## src/rtl/sync_fifo_flex.sv

```systemverilog
// Single-clock FIFO with standard or first-word-fall-through read,
// occupancy count, almost thresholds and overflow/underflow pulses.
//
// Ports:
//   clk, rst         clock; synchronous active-high reset
//   data_in, wr_en   write word / push request
//   rd_en            pop request (acknowledge of shown word in FWFT)
//   data_out         read word
//   FIFO_empty/full  count == 0 / count == DEPTH
//   almost_full      count >= AFULL_THRESH
//   almost_empty     count <= AEMPTY_THRESH
//   count            words stored
//   overflow         pulse: previous edge rejected a write
//   underflow        pulse: previous edge rejected a read
module sync_fifo_flex #(
    parameter int DATA_WIDTH    = 8,
    parameter int ADDR_WIDTH    = 5,
    parameter int FWFT          = 0,
    parameter int AFULL_THRESH  = 28,
    parameter int AEMPTY_THRESH = 4
) (
    input  logic                  clk,
    input  logic                  rst,
    input  logic [DATA_WIDTH-1:0] data_in,
    input  logic                  wr_en,
    input  logic                  rd_en,
    output logic [DATA_WIDTH-1:0] data_out,
    output logic                  FIFO_empty,
    output logic                  FIFO_full,
    output logic                  almost_full,
    output logic                  almost_empty,
    output logic [ADDR_WIDTH:0]   count,
    output logic                  overflow,
    output logic                  underflow
);

    localparam int DEPTH = 2 ** ADDR_WIDTH;

    localparam logic [ADDR_WIDTH:0] DEPTH_C =
        (ADDR_WIDTH+1)'(DEPTH);
    localparam logic [ADDR_WIDTH:0] AF_C =
        (ADDR_WIDTH+1)'(AFULL_THRESH);
    localparam logic [ADDR_WIDTH:0] AE_C =
        (ADDR_WIDTH+1)'(AEMPTY_THRESH);
    localparam logic [ADDR_WIDTH:0] ONE =
        (ADDR_WIDTH+1)'(1);

    logic [DATA_WIDTH-1:0] mem [DEPTH];

    logic [ADDR_WIDTH:0]   wptr;
    logic [ADDR_WIDTH:0]   rptr;
    logic [ADDR_WIDTH-1:0] waddr;
    logic [ADDR_WIDTH-1:0] raddr;

    logic wr_acc;
    logic rd_acc;
    logic ptr_empty;
    logic ptr_full;

    assign waddr = wptr[ADDR_WIDTH-1:0];
    assign raddr = rptr[ADDR_WIDTH-1:0];

    assign FIFO_empty   = (count == '0);
    assign FIFO_full    = (count == DEPTH_C);
    assign almost_full  = (count >= AF_C);
    assign almost_empty = (count <= AE_C);

    // No pass-through: full blocks writes and
    // empty blocks reads regardless of the
    // other side in the same cycle.
    assign wr_acc = wr_en && !FIFO_full;
    assign rd_acc = rd_en && !FIFO_empty;

    // Extra-MSB pointer view of occupancy; must
    // track the count-based flags exactly.
    assign ptr_empty = (wptr == rptr);
    assign ptr_full  = (wptr[ADDR_WIDTH] != rptr[ADDR_WIDTH])
                    && (waddr == raddr);

    always_ff @(posedge clk) begin
        if (!rst && wr_acc) begin
            mem[waddr] <= data_in;
        end
    end

    always_ff @(posedge clk) begin
        if (rst) begin
            wptr      <= '0;
            rptr      <= '0;
            count     <= '0;
            overflow  <= 1'b0;
            underflow <= 1'b0;
        end else begin
            overflow  <= wr_en && FIFO_full;
            underflow <= rd_en && FIFO_empty;
            if (wr_acc) begin
                wptr <= wptr + ONE;
            end
            if (rd_acc) begin
                rptr <= rptr + ONE;
            end
            unique case ({wr_acc, rd_acc})
                2'b10:   count <= count + ONE;
                2'b01:   count <= count - ONE;
                default: count <= count;
            endcase
        end
    end

    generate
        if (FWFT != 0) begin : g_fwft
            // Head word is shown as soon as it exists;
            // rd_en only pops it.
            assign data_out = FIFO_empty ? '0 : mem[raddr];
        end else begin : g_std
            logic [DATA_WIDTH-1:0] rd_q;

            always_ff @(posedge clk) begin
                if (rst) begin
                    rd_q <= '0;
                end else if (rd_acc) begin
                    rd_q <= mem[raddr];
                end
            end

            assign data_out = rd_q;
        end
    endgenerate

    a_ptr_agree: assert property (
        @(posedge clk) disable iff (rst)
        (ptr_empty == FIFO_empty) && (ptr_full == FIFO_full)
    );

endmodule

```

## config.mk

```make
export PLATFORM = asap7
export DESIGN_NAME = sync_fifo_flex
export DESIGN_NICKNAME = d
export VERILOG_FILES = /design/src/rtl/sync_fifo_flex.sv
export SDC_FILE = /design/constraint.sdc
export NUM_CORES = 1
export LEC_CHECK = 0
export BUFFER_PORTS_ARGS = -buffer_cell BUFx2_ASAP7_75t_R
export CAP_MARGIN = 15
export CORE_ASPECT_RATIO = 0.6
export CORE_MARGIN = 1
export CORE_UTILIZATION = 45
export CORNER = BC
export CTS_CLUSTER_DIAMETER = 30
export DETAILED_ROUTE_END_ITERATION = 10
export GPL_TIMING_DRIVEN = 1
export PLACE_DENSITY = 0.72
export SLEW_MARGIN = 5
export SYNTH_ARGS = -nofsm -noshare
export SYNTH_HDL_FRONTEND = slang
export SYNTH_SLANG_ARGS = --single-unit
```

## constraint.sdc

```tcl
# times in ps, capacitances in fF
create_clock -name clk -period 420 [get_ports clk]
set_input_delay 84 -clock clk [delete_from_list [all_inputs] [get_ports clk]]
set_output_delay 84 -clock clk [all_outputs]
set_load 0.5 [all_outputs]
```

### Word level (Yosys, flattened, before mapping)

Memories as Yosys holds them, arrays and structs flattened. A register that Yosys moved wholly into a read port is not among the register bits.
Index checks and enable logic that the tools add are counted.

| word-level totals | value |
|---|---|
| logic and storage cells | 28 |
| memories | 1 |
| register bits after elaboration | 20 |
| memory bits (writable) | 256 |
| input bits | 12 |

Memory list:

| name | depth | bits a word | read ports | clocked after Yosys merged registers in | wr ports | RTL line | text |
|---|---|---|---|---|---|---|---|
| mem | 32 | 8 | 1 | 1 | 1 | 48 | `logic [DATA_WIDTH-1:0] mem [DEPTH];` |

| operators by class | value |
|---|---|
| magnitude comparators | 2 |
| $add $sub $neg | 4 |
| reduce and logical (&&, ||, !) cells | 10 |
| multiplexer cells | 3 |
| equality and inequality tests | 3 |

Operators by type and width:

| operator | number |
|---|---|
| adder 6 x 1 -> 6 bit, second input constant | 3 |
| one-hot mux 6 bit (2 select lines) | 1 |
| == test 6 bit, second input constant | 1 |
| >= comparator 6 x 5 -> 1 bit, second input constant | 1 |
| <= comparator 6 x 3 -> 1 bit, second input constant | 1 |
| logical NOT 6 bit | 1 |
| subtractor 6 x 1 -> 6 bit, second input constant | 1 |
| logical AND 1 bit | 5 |
| logical NOT 1 bit | 3 |
| == test 2 x 1 -> 1 bit, second input constant | 1 |
| == test 2 bit, second input constant | 1 |
| two-way mux 1 bit | 2 |
| nonzero test 2 bit | 1 |

### Longest topological paths before layout

Gate-level depths: netlist (run 1).

| logic depth | value |
|---|---|
| word-level depth | 6 |
| mapped depth | 11 |
| gate-level depth less buffers | 10 |

### Least setup slack after synthesis (run 1)

OpenSTA, ideal clock, no wires.

| timing path | value |
|---|---|
| kind | input-to-reg |
| from | in rd_en |
| to | reg count[2] |
| stages | 10 |
| required time | 405.0 ps |
| data arrival time | 261.2 ps |
| slack | 143.8 ps |
| buffers on the path | 0 |
| path through | INVx1 AO21x1 AO21x2 INVx2 FAx1 INVx1 AND4x1 AO21x1 XNOR2x2 AND2x2 |

| between the ends | value |
|---|---|
| longest elaborated chain between the ends | 3 |
| elaborated cells between the ends (all ways) | 5 |
| those cells by class | eq/ne (2); mux (1); reduce/logical (2) |

RTL lines:

| what | RTL line | text |
|---|---|---|
| from (decl) | 26 | `input logic rd_en,` |
| logical AND 1 bit * | 72 | `assign rd_acc = rd_en && !FIFO_empty;` |
| == test 2 x 1 -> 1 bit or == test 2 bit (tied branches) | 102 | `unique case ({wr_acc, rd_acc})` |
| one-hot mux 6 bit (2 select lines) or nonzero test 2 bit (tied branches) | -- |  |
| to (signal assigned) | 103 | `2'b10: count <= count + ONE;` |
| to (signal assigned) | 104 | `2'b01: count <= count - ONE;` |
| to (signal assigned) | 105 | `default: count <= count;` |
| to (decl) | 32 | `output logic [ADDR_WIDTH:0] count,` |

Mark *: on every way between the ends. The rest lies on a longest branch, timed or not.
A chain may end at the register's enable or synchronous reset.

### Worst setup path after layout (run 1)

| timing path | value |
|---|---|
| from | reg count[2] |
| to | out FIFO_full |

| between the ends | value |
|---|---|
| longest elaborated chain between the ends | 1 |

RTL lines:

| what | RTL line | text |
|---|---|---|
| == test 6 bit | 64 | `assign FIFO_full = (count == DEPTH_C);` |
| to (decl) | 29 | `output logic FIFO_full,` |

No other way between the ends.

==> flow_summary.ini, run 1 <==
[worst_setup_path]
rr_worst_depth = 5
worst_path_max_delay_cell = DFFHQNx1
reg2reg_to = data_out[4]
r2r_slack_ps = 123
endpoint_kind = output port
arrival_ps = 217
worstSetupStartpoint = count[2]
endpoint = FIFO_full
critPathMaxStageDelay_ps = 62
cp_data_required_time_ps = 336
critical_path_peak_fanout = 10
crit_type = reg2out
worstSetupStartpointType = register
path_cells = AND5x2 > NAND2x2 > INVx1 > BUFx2
r2r_start = rptr[1]

[timing]
fmaxAchievable_ghz = 3.320
hold_viol_final = 0
fin_crit_ps = 301.2
fin_tns_setup_ps = 0
max_slew_margin_pct = 47.77
worst_slack_ps = 118.8
fin_crit_sh_pct = 71.71
worst_pin_slew_ps = 167.1
rsz0062_at_grt = no
skew_ps = 6.120
setup-violations-final = 0
slew_violations = 0

[synthesis]
syn_area_per_cell_sq_um = 0.1265
synth_comb_area_leader = simple AND/OR/NAND/NOR gates
synth-xor-area-share_pct = 0.3363
synth_compound_area_share_pct = 22.78
synth_cells = 1508
synthAdderAreaFrac_pct = 0.1070
yosys_register_bits = 282
ys_warn_count = 1
synth-simple-area-share_pct = 25.25
synth_nets = 1521
yosys.area.top_type = DFFHQNx1
ys_seq_area_share_pct = 43.11
yosys.area.top_type_share_pct = 43.11
syn_area_sq_um = 190.8
ys_types = 33
synth_area_leaders = DFFHQNx1 43%, AO21x1 12%, NOR2x1 11%

[global_route]
gr-total-overflow = 0
grt_max_degree = 50
grtUsageTotal_pct = 8.771
grt_pass1_wl_mm = 5.823
grt_pass1_vias = 10570

[floorplanning]
rows = 58
fp.dieW_um = 28.58
coreArea_sq_um = 415.2
die_area_sq_um = 512.9
io_pins = 32
die_height_um = 17.95
start_util_pct = 45.94

[hold_path]
min_path_type = in2reg

[power_and_ir_drop]
combPwrFrac_pct = 25.9
p_int_mw = 1.855
clkPwrFrac_pct = 27.8
power_density_nw_per_um2 = 13670
p_seq_share_pct = 46.3
ir_drop_mv = 5.197
switching_share_pct = 30.52
power_mw = 2.670
p_leak_nw = 129.6
switchingPower_uw = 815.0

[cells_and_area]
mostFrequentLayoutCells = 281 x DFFHQNx1, 262 x AO21x1, 248 x NOR2x1, 155 x INVx1, 151 x NAND2x1
area_growth_pct = 2.385
final_common_cell = DFFHQNx1
design_area_sq_um = 195.3
diodes = 0
layout-drive-gt1-share_pct = 19.66
fin_util_pct = 47.04
final_nets = 1470

[clock_network]
postCtsHoldBufs = 0
root_buffer = BUFx8
cts.clk_slew.worst_paths_ps = 18
htreeDepth = 1
cts_sinks = 282
numCtsBuffers = 14
cts_resized = 0
clockBufferDepth = 3
clk_latency_ps = 65
cts_tree = done
cts_setup_buffers = 0

[place]
pre_cts_slack_ps = 104.4
place_area_sq_um = 189.3
portBuffers = 31
dpl.hpwl_mm = 2.509
place.gp.congestion = 0.5580

[route]
wire_per_inst_um = 2.398
ant_nets = 0
drt-initial-drc-count = 332
drcViolationCount = 0
first_pass_iters = 4
wirelength_mm = 3.863
vias_per_cell = 7.762
vias = 12500

[job]
maxCapViolations = 0

[status]
outcome = completed
## layout make-up
cell class	count	area, sq um
clock buffer	21	5.657
clock inverter	3	0.3353
fill	2005	219.9
inverter	157	6.896
multi-input combinational	959	92.47
sequential	282	82.26
tap	146	4.257
timing repair buffer	43	3.426
## power by group through the flow
| stage | sequential [mW] | combinational [mW] | clock (mW) |
|---|---|---|---|
| finish | 1.23 | 0.691 | 0.744 |
| global route | 1.24 | 0.720 | 0.773 |
| CTS | 1.24 | 0.688 | 0.748 |
| detailed placement | 1.27 | 0.686 | 0 |
| global placement | 1.27 | 0.682 | 0 |
| floorplan | 1.24 | 0.635 | 0 |
## cells in the mapped netlist (all sizes together)
cell    instances
AOI211          1
OR5             1
AOI21           1
XNOR2           3
DFFHQN        282
AND2           41
OA211         138
AND3           20
XOR2            1
AO21          265
BUF           110
OR4            38
OA21           19
OR2             2
AO222           8
OR3             5
OAI21           3
AO221           1
AND5            2
NAND2         153
FA              1
NOR2          248
NAND3           1
INV           157
AND4            7
## flip-flops by register name, summed over array words and instances (netlist names)
name / count
overflow: 1
count: 6
wptr: 5
mem: 256
data_out: 8
underflow: 1
rptr: 5
## how the worst min path moves through the flow
stage / from / endpoint / slack, ps / depth (start not counted)
floorplan: mem[2][0] / mem[2][0] / 46 / 2
global placement: mem[2][6] / mem[2][6] / 47 / 2
detailed placement: mem[2][3] / mem[2][3] / 46 / 2
CTS: rst / count[1] / 32 / 2
global route: rd_en / underflow / 29 / 2
finish: rd_en / underflow / 33 / 2
## metal layers
layer / global-route usage [%] / routed length [um]
M2: 26.15 / 1790
M3: 14.32 / 1566
M4: 1.852 / 462
M5: 0.7751 / 45
M6: 0 / 0
M7: 0 / 0
## per-stage QoR
step / hold WS [ps] / cells
after global placement: 46.58 / 1587
after global routing: 29.27 / 1611
final: 32.57 / 1611
after CTS: 32.08 / 1611
after detailed placement: 46.16 / 1587
after floorplan: 45.53 / 1508
## critical path: cells and delay by family, from the launching register on
kind	cells	cell delay, ps
flops	1	62
simple gates	2	59
buf+inv	2	30
## logic make-up (layout without fill, tap and decap cells)
family,count (synthesis),in the layout
AO/OA/AOI/OAI,436,436
XOR/XNOR,4,4
adder cells (fa/ha/maj),1,1
buffers and inverters,267,224
flip-flops,282,282
AND/OR/NAND/NOR,518,518
Power figures use the tool's default switching activity.
==> inputs of run 2 (changes only) <==
--- a/config.mk
+++ b/config.mk
@@ -14,7 +14,7 @@
 export CTS_CLUSTER_DIAMETER = 30
 export DETAILED_ROUTE_END_ITERATION = 10
 export GPL_TIMING_DRIVEN = 1
-export PLACE_DENSITY = 0.72
+export PLACE_DENSITY = 0.74
 export SLEW_MARGIN = 5
 export SYNTH_ARGS = -nofsm -noshare
 export SYNTH_HDL_FRONTEND = slang
==> constraint.sdc (replaced) <==
# times in ps, capacitances in fF
create_clock -name clk -period 271 [get_ports clk]
set_input_delay 54.2 -clock clk [delete_from_list [all_inputs] [get_ports clk]]
set_output_delay 54.2 -clock clk [all_outputs]
set_load 0.5 [all_outputs]
==> run 2 against run 1 <==
Via count increased by 0.88%. Combinational power grew 64%. Global-route usage about the same. Clock power up 53%. Flip-flop and latch count unchanged. Critical path depth grew 1.
==> flow_summary.ini, run 2 (synthesis gave the netlist of run 1 again) <==
[place]
dpl.hpwl_mm = 2.534
portBuffers = 31
pre_cts_slack_ps = 19.87
place_area_sq_um = 191.0
place.gp.congestion = 0.5659

[cells_and_area]
top_register = mem
design_area_sq_um = 197.0
mostFrequentLayoutCells = 281 x DFFHQNx1, 262 x AO21x1, 248 x NOR2x1, 155 x INVx1, 151 x NAND2x1
fin_util_pct = 47.45
final_common_cell = DFFHQNx1
diodes = 0
area_growth_pct = 3.287
layout-drive-gt1-share_pct = 20.53
final_nets = 1486
largest_reg_flops = 256

[route]
first_pass_iters = 4
wirelength_mm = 3.829
drcViolationCount = 0
wire_per_inst_um = 2.353
vias_per_cell = 7.753
vias = 12610
ant_nets = 0
drt-initial-drc-count = 315

[worst_setup_path]
crit_type = reg2reg
worstSetupStartpointType = register
endpoint_kind = register
r2r_slack_ps = 16
arrival_ps = 318
reg2reg_to = data_out[6]
cp_data_required_time_ps = 333
rr_worst_depth = 5
r2r_start = rptr[0]
critical_path_peak_fanout = 65
worstSetupStartpoint = rptr[0]

[floorplanning]
io_pins = 32
coreArea_sq_um = 415.2
fp.dieW_um = 28.58
die_height_um = 17.95
start_util_pct = 45.94
rows = 58
die_area_sq_um = 512.9

[clock_network]
cts_tree = done
root_buffer = BUFx8
cts_resized = 0
htreeDepth = 1
numCtsBuffers = 15
cts_sinks = 282
cts.clk_slew.worst_paths_ps = 15
clockBufferDepth = 3
cts_setup_buffers = 0
postCtsHoldBufs = 0
clk_latency_ps = 67

[timing]
worst_slack_ps = 15.67
slew_violations = 0
rsz0062_at_grt = no
fmaxAchievable_ghz = 3.916
skew_ps = 7.725
worst_pin_slew_ps = 124.1
fin_crit_ps = 255.3
whs_ps = 4.179
fin_tns_setup_ps = 0
fin_crit_sh_pct = 94.22
max_slew_margin_pct = 61.22
setup-violations-final = 0
hold_viol_final = 0

[status]
outcome = completed

[power_and_ir_drop]
ir_drop_mv = 7.618
power_density_nw_per_um2 = 21010
p_leak_nw = 132.0

[job]
maxCapViolations = 0

[global_route]
gr-total-overflow = 0
grtUsageTotal_pct = 8.818
grt_pass1_wl_mm = 5.861
grt_pass1_vias = 10770
grt_max_degree = 66

[hold_path]
min_to = count[1]
hold_start = rst
holdPathStages = 2
min_path_type = in2reg
[run 2: final cells by class]
class	instances	area [sq um]
clock inverter	4	0.5978
tap	146	4.257
timing repair buffer	58	5.190
clock buffer	21	5.351
fill	2005	218.2
multi-input combinational	959	92.47
sequential	282	82.26
inverter	157	6.896
[run 2: metal layers]
| layer | wire length, um | global-route usage, % | up-vias | share of wire [%] |
|---|---|---|---|---|
| M7 | 0 | 0 | - | 0 |
| M6 | 2 | 0 | 0 | 0.052 |
| M5 | 60 | 0.9570 | 2 | 1.6 |
| M4 | 446 | 1.971 | 63 | 12 |
| M3 | 1606 | 15.21 | 767 | 42 |
| M2 | 1712 | 25.06 | 6865 | 45 |
| M1 | - | - | 4917 | - |
[run 2: how the worst max path moves through the flow]
stage	endpoint	cells past startpoint	slack, ps
CTS	FIFO_full	5	19
floorplan	count[2]	10	0.2
global placement	count[2]	11	19
detailed placement	count[2]	11	20
finish	data_out[6]	5	16
global route	data_out[6]	5	4
[run 2: worst max-delay path, cell delays in order, from the launching register on]
cell	delay [ps]
DFFHQNx3	65
BUFx24	30
OA211x2	43
OR4x1	31
AO222x2	30
OA211x2	22
[run 2: through the flow]
| stage | std cells | total power, mW |
|---|---|---|
| floorplan | 1508 | 2.899 |
| global placement | 1601 | 3.048 |
| detailed placement | 1601 | 3.052 |
| CTS | 1626 | 4.145 |
| global route | 1627 | 4.241 |
| finish | 1627 | 4.139 |
[run 2: where the power goes]
group | switching, mW | internal (mW)
clock network | 0.573 | 0.564
logic | 0.601 | 0.526
registers | 0.0998 | 1.78
==> inputs of run 3 (changes only) <==
--- a/config.mk
+++ b/config.mk
@@ -7,7 +7,7 @@
 export LEC_CHECK = 0
 export BUFFER_PORTS_ARGS = -buffer_cell BUFx2_ASAP7_75t_R
 export CAP_MARGIN = 15
-export CORE_ASPECT_RATIO = 0.6
+export CORE_ASPECT_RATIO = 0.5
 export CORE_MARGIN = 1
 export CORE_UTILIZATION = 45
 export CORNER = BC
@@ -15,7 +15,7 @@
 export DETAILED_ROUTE_END_ITERATION = 10
 export GPL_TIMING_DRIVEN = 1
 export PLACE_DENSITY = 0.74
-export SLEW_MARGIN = 5
+export SLEW_MARGIN = 25
 export SYNTH_ARGS = -nofsm -noshare
 export SYNTH_HDL_FRONTEND = slang
 export SYNTH_SLANG_ARGS = --single-unit
==> run 3 against run 2 <==
Fmax increased by 1.1%. Core utilization shrank 0.074 points. Worst setup slack improved by 2.9 ps. Hold slack gained 1.9 ps. Largest cell class unchanged.
==> flow_summary.ini, run 3 (synthesis gave the netlist of run 1 again) <==
[status]
outcome = completed

[route]
first_pass_iters = 4
vias_per_cell = 7.695
wire_per_inst_um = 2.329
vias = 12430
wirelength_mm = 3.761
ant_nets = 0
drcViolationCount = 0
drt-initial-drc-count = 342

[floorplanning]
start_util_pct = 45.88
die_height_um = 16.56
rows = 53
io_pins = 32
fp.dieW_um = 31.12
coreArea_sq_um = 415.7
die_area_sq_um = 515.2

[clock_network]
cts_tree = done
clk_latency_ps = 65
postCtsHoldBufs = 0
root_buffer = BUFx8
cts_sinks = 282
clockBufferDepth = 3
numCtsBuffers = 15
cts.clk_slew.worst_paths_ps = 14
cts_resized = 0
cts_setup_buffers = 0
htreeDepth = 1

[worst_setup_path]
critical_path_peak_fanout = 32
arrival_ps = 312
worstSetupStartpointType = register
cp_data_required_time_ps = 330
crit_type = reg2reg
endpoint_kind = register

[hold_path]
min_path_type = in2reg

[cells_and_area]
area_growth_pct = 3.256
diodes = 0
mostFrequentLayoutCells = 281 x DFFHQNx1, 262 x AO21x1, 248 x NOR2x1, 155 x INVx1, 151 x NAND2x1
top_register = mem
layout-drive-gt1-share_pct = 20.58
largest_reg_flops = 256
ff_latch_area_sq_um = 82.26
final_nets = 1487
multiInputGateArea_sq_um = 92.47
final_common_cell = DFFHQNx1
fill_cells = 2036

[power_and_ir_drop]
p_leak_nw = 132.6
power_mw = 4.186
ir_drop_mv = 6.409
power_density_nw_per_um2 = 21250

[timing]
fin_crit_sh_pct = 93.15
slew_violations = 0
fin_crit_ps = 252.4
setup-violations-final = 0
skew_ps = 6.485
worst_pin_slew_ps = 120.9
max_slew_margin_pct = 62.23
fmaxAchievable_ghz = 3.961
hold_viol_final = 0
fin_tns_setup_ps = 0
rsz0062_at_grt = no

[place]
portBuffers = 31
dpl.hpwl_mm = 2.422
place.gp.congestion = 0.5724

[job]
maxCapViolations = 0

[global_route]
grt_pass1_wl_mm = 5.724
grt_max_degree = 64
grtUsageTotal_pct = 8.576
grt_pass1_vias = 10630
gr-total-overflow = 0
[run 3: cell count changes in the layout (fill, tap and decap cells not counted)]
| cell | delta |
|---|---|
| INVx6 | -1 |
| BUFx12 | +3 |
| BUFx4f | -3 |
| BUFx6f | +1 |
| INVx3 | +2 |
| BUFx3 | +1 |
| BUFx2 | -1 |
| INVx13 | -1 |
[run 3: final timing paths]
kind	start	end	slack (ps)	cells after the start
hold / removal	rst	count[1]	6	2
setup reg to reg	rptr[1]	data_out[4]	19	6
setup / recovery	rptr[1]	data_out[4]	19	6
hold reg to reg	mem[2][2]	mem[2][2]	47	2
[run 3: through the flow]
stage | utilization (%) | cells | area, sq um | worst slack (ps) | hold slack [ps]
final | 47.38 | 1615 | 197.0 | 18.55 | 6.081
after global routing | 47.38 | 1615 | 197.0 | 14.46 | 4.086
after CTS | 47.38 | 1615 | 197.0 | 21.32 | 4.417
after detailed placement | 45.91 | 1590 | 190.9 | 20.62 | 46.26
after global placement | 45.91 | 1590 | 190.9 | 20.36 | 46.43
after floorplan | - | 1508 | 190.8 | 0.2468 | 45.53
[run 3: routing by layer]
layer	vias up	track usage (%)	routed length, um
M1	4919	-	-
M2	6807	23.16	1637
M3	647	16.21	1698
M4	55	1.340	367
M5	0	1.093	58
M6	0	0	0
M7	-	0	0
[run 3: power by group]
part | internal [mW] | leakage [nW] | total, mW | switching (mW)
Clock | 0.603 | 5.97 | 1.16 | 0.560
Sequential | 1.77 | 36.9 | 1.87 | 0.0963
Combinational | 0.537 | 89.8 | 1.15 | 0.615
[run 3: layout make-up]
cell class              instances  share of cell area [%]
clock buffers                  21                   2.894
repair buffers                 59                   2.717
well taps                     133                   1.969
inverters                     157                   3.501
clock inverters                 4                  0.2073
flip-flops and latches        282                   41.76
multi-input cells             959                   46.95
[run 3: critical path, cell delays in order (launching register included)]
cell	delay, ps
DFFHQNx1	53
INVx1	14
AND2x2	39
OA211x2	47
OR4x1	29
AO222x2	32
OA211x2	22
